This design was run with a modified .lib file in place of the original IHP SG13G2 PDK's. Gate delays, capacitances and power were changed (see the excerpt below), so these are not the results of the original IHP SG13G2. The PDK's .lef, .gds and wire RC files are unchanged.

[src/rtl/bilbo_pkg.sv]
// Shared encodings and default constants for the BILBO register slice.
// Imported by the datapath top and the session controller.
package bilbo_pkg;

    typedef enum logic [1:0] {
        MODE_SHIFT = 2'b00,
        MODE_CLEAR = 2'b01,
        MODE_LOAD  = 2'b10,
        MODE_STEP  = 2'b11
    } mode_e;

    typedef enum logic [1:0] {
        ST_IDLE = 2'b00,
        ST_RUN  = 2'b01,
        ST_CMP  = 2'b10,
        ST_DONE = 2'b11
    } state_e;

    localparam logic [7:0] POLY_DEFAULT = 8'h1D;
    localparam logic [7:0] SEED_DEFAULT = 8'h01;

endpackage

[src/rtl/bilbo_ctrl.sv]
// BIST session controller: sequences start, stepping, compare and done.
// The datapath follows load/step_en; pass is registered at the compare.
module bilbo_ctrl
    import bilbo_pkg::*;
(
    input  logic        clock,
    input  logic        rst,
    input  logic        start,
    input  logic        prpg,
    input  logic        match,
    input  logic [15:0] run_cycles,
    output logic        load,
    output logic        step_en,
    output logic        prpg_s,
    output logic        busy,
    output logic        done,
    output logic        pass
);

    state_e      state_q, state_d;
    logic [15:0] cnt_q, cnt_d;
    logic        prpg_q, prpg_d;
    logic        pass_q, pass_d;

    always_comb begin
        state_d = state_q;
        cnt_d   = cnt_q;
        prpg_d  = prpg_q;
        pass_d  = pass_q;
        load    = 1'b0;
        step_en = 1'b0;
        unique case (state_q)
            ST_IDLE, ST_DONE: begin
                if (start) begin
                    state_d = ST_RUN;
                    cnt_d   = run_cycles;
                    prpg_d  = prpg;
                    pass_d  = 1'b0;
                    load    = 1'b1;
                end
            end
            ST_RUN: begin
                if (cnt_q != 16'd0) begin
                    step_en = 1'b1;
                    cnt_d   = cnt_q - 16'd1;
                end else begin
                    state_d = ST_CMP;
                end
            end
            ST_CMP: begin
                pass_d  = match;
                state_d = ST_DONE;
            end
            default: state_d = ST_IDLE;
        endcase
    end

    always_ff @(posedge clock) begin
        if (rst) begin
            state_q <= ST_IDLE;
            cnt_q   <= 16'd0;
            prpg_q  <= 1'b0;
            pass_q  <= 1'b0;
        end else begin
            state_q <= state_d;
            cnt_q   <= cnt_d;
            prpg_q  <= prpg_d;
            pass_q  <= pass_d;
        end
    end

    assign prpg_s = prpg_q;
    assign busy   = (state_q == ST_RUN) || (state_q == ST_CMP);
    assign done   = (state_q == ST_DONE);
    assign pass   = pass_q;

endmodule

[src/rtl/bilbo_reg_n.sv]
// BILBO register: scan / clear / capture / MISR-PRPG with shadow output
// and a self-timed signature-check session.
module bilbo_reg_n
    import bilbo_pkg::*;
#(
    parameter int               WIDTH = 8,
    parameter logic [WIDTH-1:0] POLY  = WIDTH'(POLY_DEFAULT),
    parameter logic [WIDTH-1:0] SEED  = WIDTH'(SEED_DEFAULT)
) (
    input  logic             clock,
    input  logic             rst,
    input  logic [1:0]       mode,
    input  logic             prpg,
    input  logic [WIDTH-1:0] data,
    input  logic             scan_in,
    output logic             scan_out,
    input  logic             update,
    input  logic             en,
    output logic [WIDTH-1:0] q,
    output logic [WIDTH-1:0] sig,
    input  logic             start,
    input  logic [15:0]      run_cycles,
    input  logic [WIDTH-1:0] golden,
    output logic             busy,
    output logic             done,
    output logic             pass
);

    logic [WIDTH-1:0] r_q, r_d;
    logic [WIDTH-1:0] shadow_q, shadow_d;
    logic             load, step_en, prpg_s, match;

    function automatic logic [WIDTH-1:0] step_f(
        input logic [WIDTH-1:0] r,
        input logic [WIDTH-1:0] d
    );
        return {r[WIDTH-2:0], 1'b0} ^ (r[WIDTH-1] ? POLY : '0) ^ d;
    endfunction

    assign match = (r_q == golden);

    bilbo_ctrl u_ctrl (
        .clock      (clock),
        .rst        (rst),
        .start      (start),
        .prpg       (prpg),
        .match      (match),
        .run_cycles (run_cycles),
        .load       (load),
        .step_en    (step_en),
        .prpg_s     (prpg_s),
        .busy       (busy),
        .done       (done),
        .pass       (pass)
    );

    always_comb begin
        r_d      = r_q;
        shadow_d = shadow_q;
        if (load) begin
            r_d = prpg ? SEED : '0;
        end else if (busy) begin
            if (step_en) r_d = step_f(r_q, prpg_s ? '0 : data);
        end else begin
            case (mode_e'(mode))
                MODE_SHIFT: r_d = {r_q[WIDTH-2:0], scan_in};
                MODE_CLEAR: r_d = '0;
                MODE_LOAD:  r_d = data;
                MODE_STEP:  r_d = step_f(r_q, prpg ? '0 : data);
                default:    r_d = r_q;
            endcase
        end
        // Session cycles leave the shadow alone so q stays stable.
        if (!busy && update) shadow_d = r_q;
    end

    always_ff @(posedge clock) begin
        if (rst) begin
            r_q      <= '0;
            shadow_q <= '0;
        end else begin
            r_q      <= r_d;
            shadow_q <= shadow_d;
        end
    end

    assign scan_out = r_q[WIDTH-1];
    assign sig      = r_q;
    assign q        = en ? shadow_q : data;

endmodule

[config.mk]
export PLATFORM = ihp-sg13g2
export DESIGN_NAME = bilbo_reg_n
export DESIGN_NICKNAME = d
export VERILOG_FILES = /design/src/rtl/bilbo_pkg.sv /design/src/rtl/bilbo_ctrl.sv /design/src/rtl/bilbo_reg_n.sv
export SDC_FILE = /design/constraint.sdc
export NUM_CORES = 1
export LEC_CHECK = 0
export ABC_CLOCK_PERIOD_IN_PS = 2400
export BUFFER_PORTS_ARGS = -buffer_cell sg13g2_buf_2
export CAP_MARGIN = 0
export CORE_ASPECT_RATIO = 1.1
export CORE_MARGIN = 17
export CORE_UTILIZATION = 54
export DETAILED_ROUTE_END_ITERATION = 8
export LIB_FILES = /design/modified/sg13g2_stdcell_typ_1p20V_25C.lib
export PLACE_DENSITY = 0.79
export SLEW_MARGIN = 10
export SYNTH_ARGS = -nofsm -noshare
export SYNTH_HDL_FRONTEND = slang
export SYNTH_SLANG_ARGS = --single-unit
[constraint.sdc]
create_clock -name clock -period 2.4 [get_ports clock]
set_clock_uncertainty 0.15 [all_clocks]
set_input_delay 0.12 -clock clock [delete_from_list [all_inputs] [get_ports clock]]
set_output_delay 0.12 -clock clock [all_outputs]
set_load 0.03 [all_outputs]
[ihp-sg13g2_excerpts/config.mk]
# From ihp-sg13g2/config.mk (excerpt)
# The design's config.mk overrides what is set with ?=.
export DONT_USE_CELLS += \
sg13g2_lgcp_1 \
sg13g2_sighold \
sg13g2_slgcp_1 \
sg13g2_dfrbp_2
export CORE_MARGIN ?= 17.5
export PLACE_DENSITY ?= 0.65
export MIN_ROUTING_LAYER    ?= Metal2
export MAX_ROUTING_LAYER    ?= Metal5
[ihp-sg13g2_excerpts/tech.lef]
# From ihp-sg13g2/lef/sg13g2_tech.lef (excerpt)
LAYER Metal1
  TYPE ROUTING ;
  DIRECTION HORIZONTAL ;
  PITCH 0.42 ;
  WIDTH 0.16 ;
END Metal1
LAYER Metal2
  TYPE ROUTING ;
  DIRECTION VERTICAL ;
  PITCH 0.48 ;
  WIDTH 0.20 ;
END Metal2
LAYER Metal3
  TYPE ROUTING ;
  DIRECTION HORIZONTAL ;
  PITCH 0.42 ;
  WIDTH 0.20 ;
END Metal3
LAYER Metal4
  TYPE ROUTING ;
  DIRECTION VERTICAL ;
  PITCH 0.48 ;
  WIDTH 0.20 ;
END Metal4
LAYER Metal5
  TYPE ROUTING ;
  DIRECTION HORIZONTAL ;
  PITCH 0.42 ;
  WIDTH 0.20 ;
END Metal5
# From ihp-sg13g2/lef/sg13g2_stdcell.lef (excerpt)
SITE CoreSite
  CLASS CORE ;
  SIZE 0.48 BY 3.78 ;
END CoreSite
[ihp-sg13g2_excerpts/setRC.tcl]
# From ihp-sg13g2/setRC.tcl (excerpt)
# Resistance in kohm and capacitance in pF, per um of wire. Final timing uses extracted values instead.
set_layer_rc -layer Metal2 -resistance 2.53519E-03 -capacitance 1.69121E-04
set_layer_rc -layer Metal3 -resistance 1.54329E-03 -capacitance 1.82832E-04
set_layer_rc -layer Metal4 -resistance 6.31424E-04 -capacitance 1.66454E-04
set_layer_rc -layer Metal5 -resistance 6.84051E-04 -capacitance 8.57431E-05
set_wire_rc -signal -resistance 2.07259E-03 -capacitance 1.73072E-04
set_wire_rc -clock -resistance 2.48603E-03 -capacitance 1.44812E-04
[ihp-sg13g2_excerpts/modified/cells.lib]
/* modified .lib: these are not the original PDK's values */
/* An excerpt, not the whole library; the values are the modified ones that the flow read. Cells:
   for some kinds of gate, the type with the most instances after synthesis (run 1). Some cells of
   the worst setup path after layout (run 1) are included. Some of that path's arcs have their delay
   table, with only the index points near the path's slews and loads. Of an arc's conditions, only
   those that set its delay on the path are kept. The other tables are samples, cut to their first
   index points. Everything else is left out. */
/* /design/modified/sg13g2_stdcell_typ_1p20V_25C.lib (modified) */
library (sg13g2_stdcell_typ_1p20V_25C) {
  delay_model : table_lookup;
  capacitive_load_unit (1,pf);
  leakage_power_unit : "1pW";
  time_unit : "1ns";
  voltage_unit : "1V";
  nom_voltage : 1.2;
  power_lut_template (POWER_7x7ds1) {
    variable_1 : input_transition_time;
    variable_2 : total_output_net_capacitance;
  }
  lu_table_template (TIMING_DELAY_7x7ds1) {
    variable_1 : input_net_transition;
    variable_2 : total_output_net_capacitance;
  }
  power_lut_template (passive_POWER_7x1ds1) {
    variable_1 : input_transition_time;
  }
  cell (sg13g2_a21oi_1) {
    area : 9.072;
    cell_leakage_power : 105.319;
    pin (Y) {
      direction : "output";
      function : "!((A1*A2)+B1)";
      internal_power () {
        related_pin : "B1";
        rise_power (POWER_7x7ds1) {
          index_1 ("0.0186, 0.0966, 0.174");
          index_2 ("0.001, 0.0234, 0.039");
          values ( \
            "0.00108034, 0.00129589, 0.00127601", \
            "0.00105171, 0.001176, 0.00119914", \
            "0.00112589, 0.00113913, 0.00116779" \
          );
        }
      }
    }
    pin (A1) {
      direction : "input";
      capacitance : 0.00256183;
    }
    pin (A2) {
      direction : "input";
      capacitance : 0.00259207;
    }
    pin (B1) {
      direction : "input";
      capacitance : 0.00244655;
    }
  }
  cell (sg13g2_a221oi_1) {
    area : 14.5152;
    pin (Y) {
      direction : "output";
      function : "!((A1*A2)+(B1*B2)+C1)";
      timing () {
        related_pin : "B2";
        timing_sense : negative_unate;
        timing_type : combinational;
        when : "(A1 * !A2 * B1 * !C1)";
        cell_rise (TIMING_DELAY_7x7ds1) {
          index_1 ("0.0186, 0.0966");
          index_2 ("0.001, 0.0234");
          values ( \
            "0.108409, 0.309969", \
            "0.13763, 0.340966" \
          );
        }
      }
    }
    pin (A1) {
      direction : "input";
      capacitance : 0.00252157;
    }
    pin (A2) {
      direction : "input";
      capacitance : 0.0025521;
    }
    pin (B1) {
      direction : "input";
      capacitance : 0.00248585;
    }
    pin (B2) {
      direction : "input";
      capacitance : 0.0025675;
    }
    pin (C1) {
      direction : "input";
      capacitance : 0.00242752;
    }
  }
  cell (sg13g2_and3_1) {
    area : 12.7008;
    cell_leakage_power : 85.064;
    pin (X) {
      direction : "output";
      function : "(A*B*C)";
      timing () {
        related_pin : "A";
        timing_sense : positive_unate;
        timing_type : combinational;
        cell_rise (TIMING_DELAY_7x7ds1) {
          index_1 ("0.0186, 0.0966, 0.174");
          index_2 ("0.001, 0.0234, 0.039");
          values ( \
            "0.103385, 0.190334, 0.240892", \
            "0.139955, 0.227491, 0.278379", \
            "0.166576, 0.255877, 0.306791" \
          );
        }
      }
    }
    pin (A) {
      direction : "input";
      capacitance : 0.00218072;
    }
    pin (B) {
      direction : "input";
      capacitance : 0.00216239;
    }
    pin (C) {
      direction : "input";
      capacitance : 0.00216933;
    }
  }
  cell (sg13g2_buf_1) {
    area : 7.2576;
    cell_leakage_power : 95.9758;
    pin (X) {
      direction : "output";
      function : "A";
    }
    pin (A) {
      direction : "input";
      capacitance : 0.00201442;
    }
  }
  cell (sg13g2_dfrbpq_1) {
    area : 48.9888;
    cell_leakage_power : 382.887;
    pin (Q) {
      direction : "output";
      function : "IQ";
      timing () {
        related_pin : "CLK";
        timing_sense : non_unate;
        timing_type : rising_edge;
        cell_rise (TIMING_DELAY_7x7ds1) {
          index_1 ("0.0186, 0.0966");
          index_2 ("0.0234, 0.039");
          values ( \
            "0.210478, 0.251628", \
            "0.246717, 0.287977" \
          );
        }
      }
    }
    pin (CLK) {
      direction : "input";
      capacitance : 0.00221574;
      internal_power () {
        rise_power (passive_POWER_7x1ds1) {
          index_1 ("0.0186, 0.0966");
          values ( \
            "0.0058548, 0.00565007" \
          );
        }
      }
    }
    pin (D) {
      direction : "input";
      capacitance : 0.0011357;
    }
    pin (RESET_B) {
      direction : "input";
      capacitance : 0.00406933;
    }
    ff (IQ,IQN) {
      clear : "RESET_B'";
      clocked_on : "CLK";
      next_state : "D";
    }
  }
  cell (sg13g2_dlygate4sd3_1) {
    area : 16.3296;
    pin (X) {
      direction : "output";
      function : "A";
      timing () {
        related_pin : "A";
        timing_sense : positive_unate;
        timing_type : combinational;
        cell_rise (TIMING_DELAY_7x7ds1) {
          index_1 ("0.0966, 0.174");
          index_2 ("0.001, 0.0234");
          values ( \
            "0.566933, 0.681508", \
            "0.611041, 0.725494" \
          );
        }
      }
    }
    pin (A) {
      direction : "input";
      capacitance : 0.00133656;
    }
  }
  cell (sg13g2_inv_1) {
    area : 5.4432;
    cell_leakage_power : 50.4026;
    pin (Y) {
      direction : "output";
      function : "!(A)";
    }
    pin (A) {
      direction : "input";
      capacitance : 0.00200722;
    }
  }
  cell (sg13g2_inv_4) {
    area : 10.8864;
    pin (Y) {
      direction : "output";
      function : "!(A)";
      timing () {
        related_pin : "A";
        timing_sense : negative_unate;
        timing_type : combinational;
        cell_fall (TIMING_DELAY_7x7ds1) {
          index_1 ("0.0966, 0.174, 0.3294, 0.6408");
          index_2 ("0.001, 0.0936, 0.156");
          values ( \
            "0.0486101, 0.178869, 0.23646", \
            "0.0606995, 0.230473, 0.298478", \
            "0.0757793, 0.307732, 0.395316", \
            "0.0962025, 0.421592, 0.540249" \
          );
        }
      }
    }
    pin (A) {
      direction : "input";
      capacitance : 0.00785477;
    }
  }
  cell (sg13g2_mux2_1) {
    area : 18.144;
    cell_leakage_power : 142.877;
    pin (X) {
      direction : "output";
      function : "(!S*A0)+(S*A1)";
      timing () {
        related_pin : "A0";
        timing_sense : positive_unate;
        timing_type : combinational;
        cell_rise (TIMING_DELAY_7x7ds1) {
          index_1 ("0.0186, 0.0966");
          index_2 ("0.001, 0.0234, 0.039");
          values ( \
            "0.0839835, 0.159055, 0.206242", \
            "0.121735, 0.19716, 0.24445" \
          );
        }
      }
    }
    pin (A0) {
      direction : "input";
      capacitance : 0.00183516;
    }
    pin (A1) {
      direction : "input";
      capacitance : 0.00190384;
    }
    pin (S) {
      direction : "input";
      capacitance : 0.0033332;
    }
  }
  cell (sg13g2_nand2_1) {
    area : 7.2576;
    cell_leakage_power : 46.31;
    pin (Y) {
      direction : "output";
      function : "!(A*B)";
      timing () {
        related_pin : "A";
        timing_sense : negative_unate;
        timing_type : combinational;
        cell_rise (TIMING_DELAY_7x7ds1) {
          index_1 ("0.0186, 0.0966, 0.174");
          index_2 ("0.001, 0.0234, 0.039");
          values ( \
            "0.0258985, 0.0990207, 0.148309", \
            "0.0498244, 0.147645, 0.198692", \
            "0.0617644, 0.186171, 0.243315" \
          );
        }
      }
    }
    pin (A) {
      direction : "input";
      capacitance : 0.00277049;
    }
    pin (B) {
      direction : "input";
      capacitance : 0.002859;
    }
  }
  cell (sg13g2_nor2_1) {
    area : 7.2576;
    cell_leakage_power : 73.8019;
    pin (Y) {
      direction : "output";
      function : "!(A+B)";
      timing () {
        related_pin : "B";
        timing_sense : negative_unate;
        timing_type : combinational;
        cell_rise (TIMING_DELAY_7x7ds1) {
          index_1 ("0.0966, 0.174, 0.3294");
          index_2 ("0.001, 0.0234, 0.039");
          values ( \
            "0.0629838, 0.219443, 0.316851", \
            "0.0763281, 0.255365, 0.354163", \
            "0.0945395, 0.318455, 0.427468" \
          );
        }
      }
    }
    pin (A) {
      direction : "input";
      capacitance : 0.00200685;
    }
    pin (B) {
      direction : "input";
      capacitance : 0.00192658;
    }
  }
  cell (sg13g2_o21ai_1) {
    area : 9.072;
    cell_leakage_power : 92.4472;
    pin (Y) {
      direction : "output";
      function : "!((A1+A2)*B1)";
      timing () {
        related_pin : "B1";
        timing_sense : negative_unate;
        timing_type : combinational;
        when : "(!A1 * A2)";
        cell_fall (TIMING_DELAY_7x7ds1) {
          index_1 ("0.0966, 0.174, 0.3294");
          index_2 ("0.001, 0.0234");
          values ( \
            "0.0708198, 0.227569", \
            "0.086052, 0.274148", \
            "0.10554, 0.345974" \
          );
        }
      }
      internal_power () {
        related_pin : "B1";
        rise_power (POWER_7x7ds1) {
          index_1 ("0.0186, 0.0966");
          index_2 ("0.001, 0.0234");
          values ( \
            "0.00086307, 0.0011248", \
            "0.00078491, 0.00100451" \
          );
        }
      }
    }
    pin (A1) {
      direction : "input";
      capacitance : 0.00269724;
    }
    pin (A2) {
      direction : "input";
      capacitance : 0.00267248;
    }
    pin (B1) {
      direction : "input";
      capacitance : 0.0025677;
    }
  }
  cell (sg13g2_or3_1) {
    area : 12.7008;
    cell_leakage_power : 74.373;
    pin (X) {
      direction : "output";
      function : "(A+B+C)";
      timing () {
        related_pin : "A";
        timing_sense : positive_unate;
        timing_type : combinational;
        cell_rise (TIMING_DELAY_7x7ds1) {
          index_1 ("0.0186, 0.0966");
          index_2 ("0.001, 0.0234");
          values ( \
            "0.0794044, 0.162602", \
            "0.129694, 0.213377" \
          );
        }
      }
    }
    pin (A) {
      direction : "input";
      capacitance : 0.00212727;
    }
    pin (B) {
      direction : "input";
      capacitance : 0.00207266;
    }
    pin (C) {
      direction : "input";
      capacitance : 0.00197053;
    }
  }
  cell (sg13g2_tiehi) {
    area : 7.2576;
    cell_leakage_power : 42.3883;
    pin (L_HI) {
      direction : "output";
      function : "1";
    }
  }
  cell (sg13g2_xnor2_1) {
    area : 14.5152;
    cell_leakage_power : 151.918;
    pin (Y) {
      direction : "output";
      function : "!(A^B)";
      timing () {
        related_pin : "B";
        timing_sense : non_unate;
        timing_type : combinational;
        cell_rise (TIMING_DELAY_7x7ds1) {
          index_1 ("0.0966, 0.174");
          index_2 ("0.0234, 0.039, 0.0648");
          values ( \
            "0.265954, 0.377039, 0.559992", \
            "0.308111, 0.420388, 0.603359" \
          );
        }
      }
    }
    pin (A) {
      direction : "input";
      capacitance : 0.00517205;
    }
    pin (B) {
      direction : "input";
      capacitance : 0.00468125;
    }
  }
}
# results with the modified .lib
==> Yosys cells after proc, flatten, opt, wreduce, memory -nomap -nowiden <==
Cells that the tools add are included.
{ "classes": {"reduce_logical": 13, "mux": 21, "n_addsub": 1, "eq_ne": 11, "bitwise": 3} }
{ "ops": {"columns": ["cell", "count"], "rows": [
  ["two-way mux 8 bit", 6],
  ["two-way mux 16 bit", 2],
  ["one-hot mux 16 bit (2 select lines)", 1],
  ["one-hot mux 8 bit (4 select lines)", 1],
  ["nonzero test 16 bit", 1],
  ["subtractor 16 x 1 -> 16 bit (second input constant)", 1],
  ["bitwise XOR 8 bit", 2],
  ["== test 2 bit (second input constant)", 4],
  ["== test 8 bit", 1],
  ["bitwise XOR 8 x 5 -> 8 bit", 1],
  ["two-way mux 1 bit", 6],
  ["one-hot mux 2 bit (3 select lines)", 1],
  ["AND reduction 2 bit", 3],
  ["two-way mux 5 bit", 1],
  ["== test 2 x 1 -> 1 bit (second input constant)", 2],
  ["logical NOT 2 bit", 2],
  ["two-way mux 2 bit", 2],
  ["inequality test 2 bit (second input constant)", 2],
  ["nonzero test 2 bit", 2],
  ["inequality test 3 x 1 -> 1 bit (second input constant)", 1],
  ["AND reduction 3 bit", 1],
  ["inequality test 2 x 1 -> 1 bit (second input constant)", 1],
  ["one-hot mux 1 bit (2 select lines)", 1],
  ["OR reduction 2 bit", 1],
  ["other kinds (3)", 3]
]} }
{ "word_totals": {"elab_cells": 55, "out_inout_bits": 20, "regBits": 36, "inputBits": 41} }

==> Longest topological paths before layout <==
Gate-level depths: netlist (run 1).
{ "depth": {"word_depth": 6, "ltp_mapped": 8, "mapped_depth_nobuf": 6} }

==> Hierarchy <==
A second synthesis (run 1) with hierarchy kept.
{ "unflattened": {"hier_cells": 381, "hier_area_um2": 5337.5} }
{ "modules_own_cells": {"columns": ["module", "seq_area_each_um2", "instances", "cells_each", "area_each_um2"], "rows": [
  ["bilbo_ctrl", 979.8, 1, 194, 2708.6],
  ["bilbo_reg_n", 783.8, 1, 187, 2628.9]
]} }

==> Least setup slack after synthesis (run 1) <==
OpenSTA, ideal clock, no wires.
{ "synth_timing": {"path_type": "reg-to-reg", "from": "reg u_ctrl.state_q[0]", "to": "reg u_ctrl.cnt_q[6]", "setup_time_ns": 0.122, "arrival_time_ns": 1.232, "n_path_buf": 1, "stages_incl_launch_ff": 8, "period_less_slack_ns": 1.504, "required_time_ns": 2.128, "setup_slack_ns": 0.896, "path_cell_list": "dfrbpq_1 > xnor2_1 > inv_4 > o21ai_1 > buf_2 > nand2_1 > o21ai_1 > a21oi_1"} }
{ "synth_between": {"elab_chain_cells": 4, "word_cells_on_any_way": 9, "cone_classes": "eq/ne: 4; mux: 1; reduce/logical: 4"} }
{ "synth_rtl": {"columns": ["item", "line_no", "source"], "rows": [
  ["from (decl)", "bilbo_ctrl.sv:20", "state_e state_q, state_d;"],
  ["from (signal assigned)", "bilbo_ctrl.sv:65", "state_q <= state_d;"],
  ["== test 2 bit or logical NOT 2 bit (tied branches)", "bilbo_ctrl.sv:32", "unique case (state_q)"],
  ["OR reduction 2 bit", "bilbo_ctrl.sv:32", null],
  ["inequality test 2 bit (no source line) or nonzero test 2 bit (tied branches)", null, null],
  ["AND reduction 3 bit (no source line)", null, null],
  ["to (signal assigned)", "bilbo_ctrl.sv:66", "cnt_q <= cnt_d;"],
  ["to (decl)", "bilbo_ctrl.sv:21", "logic [15:0] cnt_q, cnt_d;"]
]} }
Parallel ways exist; a longest one is shown, timed or not.
A chain may end at the register's enable or synchronous reset.

==> Final worst setup path (run 1) <==
{ "layout_timing": {"from": "reg u_ctrl.state_q[0]", "to": "reg u_ctrl.cnt_q[15]"} }
The elaborated chain is that of the path after synthesis.

==> Use of the excerpt's cells after synthesis (run 1) <==
{ "synth_cell_usage": {"columns": ["cell", "count", "total_area_um2"], "rows": [
  ["nand2_1", 44, 319.3],
  ["o21ai_1", 39, 353.8],
  ["dfrbpq_1", 36, 1763.6],
  ["a21oi_1", 36, 326.6],
  ["nor2_1", 18, 130.6],
  ["buf_1", 15, 108.9],
  ["mux2_1", 12, 217.7],
  ["xnor2_1", 10, 145.2],
  ["a221oi_1", 8, 116.1],
  ["inv_1", 6, 32.7],
  ["and3_1", 4, 50.8],
  ["or3_1", 3, 38.1],
  ["inv_4", 1, 10.9],
  ["tiehi", 1, 7.3],
  ["types not in the excerpt (18)", 112, 1188.0],
  ["total", 345, 4809.6]
]} }

==> Cell delays on the worst setup path of the routed design (run 1) <==
Extracted parasitics: loads include the wires, and delays are computed at the effective capacitance, not at the whole load.
{ "layout_launch": {"path_type": "reg-to-reg", "launch_clk_at_ns": 0.3513} }
{ "layout_path_arcs": {"columns": ["cell", "arc", "edge_in_out", "wire_delay_in_ns", "input_slew_ns", "fanout", "load_pF", "cell_delay_ns"], "rows": [
  ["dfrbpq_1", "CLK->Q", "rise->rise", 0.0000, 0.0657, 7, 0.0262, 0.2396],
  ["xnor2_1", "B->Y", "rise->rise", 0.0002, 0.1066, 5, 0.0249, 0.2823],
  ["inv_4", "A->Y", "rise->fall", 0.0001, 0.2818, 8, 0.0299, 0.1373],
  ["nor2_1", "B->Y", "fall->rise", 0.0002, 0.1032, 4, 0.0156, 0.1673],
  ["buf_1", "A->X", "rise->rise", 0.0001, 0.1654, 6, 0.0319, 0.2823],
  ["o21ai_1", "B1->Y", "rise->fall", 0.0003, 0.2003, 1, 0.0035, 0.1112],
  ["a221oi_1", "B2->Y", "fall->rise", 0.0000, 0.0870, 1, 0.0026, 0.1485],
  ["dlygate4sd3_1", "A->X", "rise->rise", 0.0000, 0.1056, 1, 0.0043, 0.5890]
]} }
{ "layout_capture": {"arrival_time_ns": 2.3098, "required_time_ns": 2.4887, "setup_slack_ns": 0.1789} }

# results with the modified .lib
==> impl_metrics.py, run 1 <==
metrics = {
    "yosys": {
        "ys_types": 32,
        "yosys_warnings": 1,
        "synth_area_leaders": "dfrbpq_1 37%, o21ai_1 7.4%, a21oi_1 6.8%, nand2_1 6.6%, mux2_1 4.5%",
        "synthCells": 345,
        "synth_area_um2": 4810,
        "yosysTopAreaCell": "dfrbpq_1",
        "dominantRegCellSynth": "dfrbpq_1",
        "synth_top_area_share_pct": 36.67,
        "ys_ff_latch": 36,
        "syn_avg_cell_area_um2": 13.94,
        "ys_seq_area_share_pct": 36.67,
    },
    "placed_design": {
        "io_buffer_count": 60,
        "dp_slack_ns": 0.5744,
        "gp_congestion": 0.5154,
        "postPlaceCellArea_um2": 5605,
        "hpwl_um": 9005,
    },
    "floorplanning": {
        "fp.dieW_um": 124.0,
        "tapCellCount": 0,
        "die_area_um2": 16490,
        "design.core.area_um2": 8437,
        "io_pins": 61,
        "start_util_pct": 57.01,
        "fp.dieH_um": 133.0,
        "rows": 25,
    },
    "power": {
        "power_leakage_nw": 134.9,
        "p_per_area_nw_per_um2": 211.6,
        "p_total_mw": 1.291,
        "ir_drop_mv": 2.300,
    },
    "final_layout": {
        "mostFrequentLayoutCell": "buf_2",
        "antenna_cells": 0,
        "final_area_um2": 6098,
        "area_delta_synth_final_pct": 26.78,
        "drive_gt1_share_pct": 16.14,
        "mostFrequentLayoutCells": "64 x buf_2, 44 x nand2_1, 39 x o21ai_1",
        "final_nets": 516,
    },
    "critical_path": {
        "critPathCapture": "u_ctrl.cnt_q[15]",
        "crit_fanout": 8,
        "crit_path_end_kind": "flop",
        "crit_required_ns": 2.49,
        "criticalPathCategory": "flop to flop",
        "crit_start": "u_ctrl.state_q[0]",
        "reg2regPathDepth": 7,
        "cp.arrival_ns": 2.31,
        "critPathLaunchType": "flop",
        "r2r-start": "u_ctrl.state_q[0]",
        "reg2reg_slack_ns": 0.18,
        "r2r-end": "u_ctrl.cnt_q[15]",
    },
    "clock_tree": {
        "cts_max_level": 3,
        "cts-root-buf": "buf_4",
        "postCtsSetupBuffers": 0,
        "path_clk_slew_ns": 0.07,
        "cts_buffer_depth": 2,
        "cts-buffers-inserted": 9,
        "clkSinkCount": 36,
        "cts_tree": "built",
        "clock_latency_ns": 0.35,
    },
    "sta": {
        "setup_viol": 0,
        "rsz0062_at_grt": "false",
        "tightest_slew_ns": 0.3064,
        "relSlewSlack_pct": 87.78,
        "finalMaxSlewViolations": 0,
        "fin_setup_tns_ns": 0,
        "drv_fanout": 0,
        "min_period_over_period_pct": 92.55,
        "finalHoldViolCount": 0,
        "post-route-min-period_ns": 2.221,
        "fin_ws_ns": 0.1789,
        "fmax_mhz": 450.2,
    },
    "detailed_routing": {
        "maxUsedRoutingLayer": "Metal5",
        "drc_errors": 0,
        "antenna_left": 0,
        "wl_metal2_um": 6379,
        "dr_wl_metal4_um": 594,
        "vias": 2891,
        "wl_um": 11610,
        "routedWlPerCell_um": 24.33,
        "wl_metal3_um": 4602,
        "dr.pass1.iters": 4,
        "first_iter_violations": 277,
        "viasPerCell": 6.061,
    },
    "global_routing": {
        "track_usage_pct": 9.983,
        "grt_pass1_wl_um": 18490,
        "gr-total-overflow": 0,
        "antenna_found_initial": 0,
        "grt_max_degree": 9,
        "grt_pass1_vias": 2822,
    },
    "outcome": {
        "status": "completed",
    },
    "flow_run": {
        "maxCapViolCount": 0,
    },
    "min_path": {
        "hp-class": "input pin to flop",
    },
}
[worst min path at each step]
stage	end	startpoint	depth (start not counted)
floorplan	u_ctrl.cnt_q[4]	run_cycles[4]	2
detailed placement	shadow_q[5]	shadow_q[5]	2
finish	shadow_q[7]	update	4
CTS	shadow_q[7]	update	4
global route	shadow_q[7]	update	4
global placement	shadow_q[1]	shadow_q[1]	2
[worst max-delay path: stages (launching register included)]
cell and delay (ns):
dfrbpq_1 0.24, xnor2_1 0.28, inv_4 0.14, nor2_1 0.17
buf_1 0.28, o21ai_1 0.11, a221oi_1 0.15, dlygate4sd3_1 0.59
[layer usage]
| metal | up-vias | global-route usage, % |
|---|---|---|
| Metal1 | 1484 | - |
| Metal2 | 1305 | 28.00 |
| Metal3 | 98 | 13.82 |
| Metal4 | 4 | 0.1169 |
| Metal5 | - | 0 |
[per-stage QoR]
stage                     util, %  hold slack (ns)  cells
final                       72.28          0.01792    477
after global routing        72.28          0.01055    477
after CTS                   72.28         0.008072    477
after detailed placement    66.43           0.1304    444
after global placement      66.43           0.1256    444
after floorplan                 -          0.07456    380
[flip-flops by register name, summed over array words and instances (netlist names)]
register / flops
u_ctrl.cnt_q: 16
shadow_q: 8
sig: 8
u_ctrl.state_q: 2
u_ctrl.pass: 1
u_ctrl.prpg_s: 1
[where the power goes]
| group | total [mW] | internal (mW) | switching [mW] |
|---|---|---|---|
| combinational | 0.490 | 0.152 | 0.338 |
| sequential | 0.562 | 0.491 | 0.0711 |
| clock | 0.238 | 0.0957 | 0.143 |
[repair_timing]
item | 4_1_cts | 5_1_grt
gates resized for setup | 0 | 0
hold endpoints to repair | 18 | 0
hold buffers | 20 | 0
[cell usage after synthesis (2+ instances only)]
cell type  count
a21o_1         6
a21oi_1       36
a221oi_1       8
a22oi_1       11
and2_1         2
and3_1         4
buf_1         15
buf_2          5
dfrbpq_1      36
inv_1          6
mux2_1        12
nand2_1       44
nand2b_1       8
nand3_1       24
nand3b_1       7
nand4_1        2
nor2_1        18
nor2b_1       17
nor3_1        10
nor4_1         6
o21ai_1       39
or3_1          3
xnor2_1       10
xor2_1         8
[layout make-up]
| cell class | count | area [um^2] |
|---|---|---|
| Sequential cell | 36 | 1764 |
| Timing Repair Buffer | 106 | 1060 |
| Fill cell | 421 | 2339 |
| Multi-Input combinational cell | 279 | 2803 |
| Clock buffer | 13 | 166.9 |
| Tie cell | 36 | 261.3 |
| Inverter | 7 | 43.55 |
[cells by family after synthesis]
group	Yosys count	share of synthesized area, %
buffers and inverters	29	4.904
DFF	36	36.67
and+or+nand+nor	149	27.69
AOI/OAI and AO/OA	100	20.63
muxes	12	4.527
other	1	0.1509
xor gates and xnor gates	18	5.432
Power figures use the tool's default switching activity.
==> run 2: changes to the inputs <==
--- a/config.mk
+++ b/config.mk
@@ -5,15 +5,16 @@
 export SDC_FILE = /design/constraint.sdc
 export NUM_CORES = 1
 export LEC_CHECK = 0
-export ABC_CLOCK_PERIOD_IN_PS = 2400
+export ABC_CLOCK_PERIOD_IN_PS = 1930
 export BUFFER_PORTS_ARGS = -buffer_cell sg13g2_buf_2
 export CAP_MARGIN = 0
 export CORE_ASPECT_RATIO = 1.1
 export CORE_MARGIN = 17
-export CORE_UTILIZATION = 54
+export CORE_UTILIZATION = 51
+export CTS_CLUSTER_SIZE = 8
 export DETAILED_ROUTE_END_ITERATION = 8
 export LIB_FILES = /design/modified/sg13g2_stdcell_typ_1p20V_25C.lib
-export PLACE_DENSITY = 0.79
+export PLACE_DENSITY = 0.78
 export SLEW_MARGIN = 10
 export SYNTH_ARGS = -nofsm -noshare
 export SYNTH_HDL_FRONTEND = slang
==> constraint.sdc (replaced) <==
create_clock -name clock -period 1.93 [get_ports clock]
set_clock_uncertainty 0.15 [all_clocks]
set_input_delay 0.0965 -clock clock [delete_from_list [all_inputs] [get_ports clock]]
set_output_delay 0.0965 -clock clock [all_outputs]
set_load 0.03 [all_outputs]
# results with the modified .lib
==> run 2 against run 1 <==
Setup slack worse by 0.064 ns. Clock power is 21% higher. Die area is 4.3% higher. Cell count is 4.0% higher. Register-to-register slack worse by 0.06 ns. Combinational power is 25% higher. Clock-buffer cell count stayed put. Critical path type unchanged. Largest power group unchanged.
==> impl_metrics.py, run 2 (synthesis gave the netlist of run 1 again) <==
metrics = {
    "floorplanning": {
        "tapCellCount": 0,
        "fp.dieW_um": 126.6,
        "io_pins": 61,
        "design.core.area_um2": 9057,
        "start_util_pct": 53.10,
        "die_area_um2": 17200,
        "fp.dieH_um": 135.9,
        "rows": 26,
    },
    "sta": {
        "drv_fanout": 0,
        "post-route-min-period_ns": 1.815,
        "setup_viol": 0,
        "finalMaxSlewViolations": 0,
        "tightest_slew_ns": 0.2884,
        "fin_ws_ns": 0.1150,
        "finalHoldViolCount": 0,
        "fmax_mhz": 551.0,
        "min_period_over_period_pct": 94.04,
        "rsz0062_at_grt": "false",
        "fin_setup_tns_ns": 0,
        "relSlewSlack_pct": 88.50,
    },
    "detailed_routing": {
        "wl_metal3_um": 4460,
        "first_iter_violations": 280,
        "dr_wl_metal4_um": 827,
        "viasPerCell": 5.976,
        "antenna_left": 0,
        "routedWlPerCell_um": 23.03,
        "vias": 2964,
        "wl_um": 11420,
        "drc_errors": 0,
        "wl_metal2_um": 6103,
        "dr.pass1.iters": 4,
    },
    "clock_tree": {
        "cts_buffer_depth": 2,
        "clkSinkCount": 36,
        "cts-buffers-inserted": 9,
        "cts_max_level": 3,
        "cts-resized-gates": 0,
        "clock_latency_ns": 0.36,
        "path_clk_slew_ns": 0.07,
        "cts_tree": "built",
        "cts-root-buf": "buf_4",
    },
    "power": {
        "p_per_area_nw_per_um2": 252.4,
        "ir_drop_mv": 3.246,
        "power_leakage_nw": 156.2,
        "p_total_mw": 1.601,
    },
    "flow_run": {
        "maxCapViolCount": 0,
    },
    "global_routing": {
        "track_usage_pct": 9.613,
        "grt_pass1_vias": 2890,
        "antenna_found_initial": 0,
        "grt_pass1_wl_um": 18460,
        "gr-total-overflow": 0,
        "grt_max_degree": 9,
    },
    "final_layout": {
        "mostFrequentLayoutCells": "64 x buf_2, 44 x nand2_1, 39 x o21ai_1",
        "antenna_cells": 0,
        "area_delta_synth_final_pct": 31.91,
        "largest_reg_flops": 16,
        "drive_gt1_share_pct": 15.52,
        "mostFrequentLayoutCell": "buf_2",
        "max_flop_register": "u_ctrl.cnt_q",
        "fillers": 473,
        "final_nets": 535,
    },
    "critical_path": {
        "criticalPathCategory": "flop to flop",
        "crit_path_end_kind": "flop",
        "cp.arrival_ns": 1.91,
        "crit_start": "u_ctrl.cnt_q[3]",
        "crit_fanout": 5,
        "crit_chain": "nor4_2 -> and3_1 -> nand3_1 -> o21ai_1 -> a21oi_1 -> dlygate4sd3_1",
        "critPathMaxStageDelay_ns": 0.55,
        "r2r-start": "u_ctrl.cnt_q[3]",
        "critPathLaunchType": "flop",
        "critPathCapture": "u_ctrl.state_q[0]",
        "r2r-end": "u_ctrl.state_q[0]",
        "crit_required_ns": 2.03,
        "reg2reg_slack_ns": 0.11,
        "reg2regPathDepth": 6,
        "critical-path-slowest-cell": "dlygate4sd3_1",
    },
    "min_path": {
        "hp-class": "input pin to flop",
    },
    "placed_design": {
        "gp_congestion": 0.4869,
        "hpwl_um": 8660,
        "dp_slack_ns": 0.03467,
        "io_buffer_count": 60,
    },
    "outcome": {
        "status": "completed",
    },
}
==> run 2: changes by cell type in the layout (fill, tap and decap cells not counted) <==
cell and delta:
buf_1 +7, dlygate4sd3_1 +12
==> run 2: area by class of cell <==
type                       count  area [um^2]  share of cell area [%]
inverter                       7        43.55                  0.6863
clock buffer                  13        166.9                   2.631
tie                           36        261.3                   4.118
sequential                    36         1764                   27.80
timing repair buffer         125         1306                   20.59
multi-input combinational    279         2803                   44.18
==> run 2: per-stage QoR <==
stage | instance area [um^2] | util [%] | hold WS [ns] | cells
2_1_floorplan | 5064 | - | 0.05106 | 380
3_3_place_gp | 5641 | 62.28 | 0.1259 | 449
3_5_place_dp | 5641 | 62.28 | 0.1322 | 449
4_1_cts | 6330 | 69.89 | 0.01064 | 494
5_1_grt | 6345 | 70.05 | 0.04202 | 496
6_report | 6345 | 70.05 | 0.02373 | 496
==> run 2: power breakdown <==
part	internal, mW	switching, mW
Combinational	0.202	0.411
Clock	0.119	0.169
Sequential	0.611	0.0890
Total	0.932	0.669
==> run 2: repair_timing <==
item	CTS	global route
setup buffers	0	2
setup endpoints to repair	0	6
hold buffers	32	0
hold endpoints to repair	34	0
==> run 2: critical path, delay by kind of cell, from the launching register on <==
family                 cells  cell delay, ns
flip-flops                 1            0.21
AO/OA/AOI/OAI              2            0.16
AND/OR/NAND/NOR            3            0.62
buffers and inverters      1            0.55
==> run 2: metal layers <==
layer   GRT usage, %  share of wire [%]
Metal3         13.09                 39
Metal4        0.6194                7.2
Metal5             0               0.28
Metal2         26.63                 53
==> run 2: worst min path at each step <==
stage | endpoint | depth (start not counted) | startpoint
4_1_cts | sig[5] | 5 | mode[0]
5_1_grt | sig[7] | 5 | mode[0]
3_3_place_gp | shadow_q[4] | 2 | shadow_q[4]
2_1_floorplan | u_ctrl.cnt_q[4] | 2 | run_cycles[4]
3_5_place_dp | shadow_q[0] | 2 | shadow_q[0]
6_report | sig[5] | 5 | mode[0]
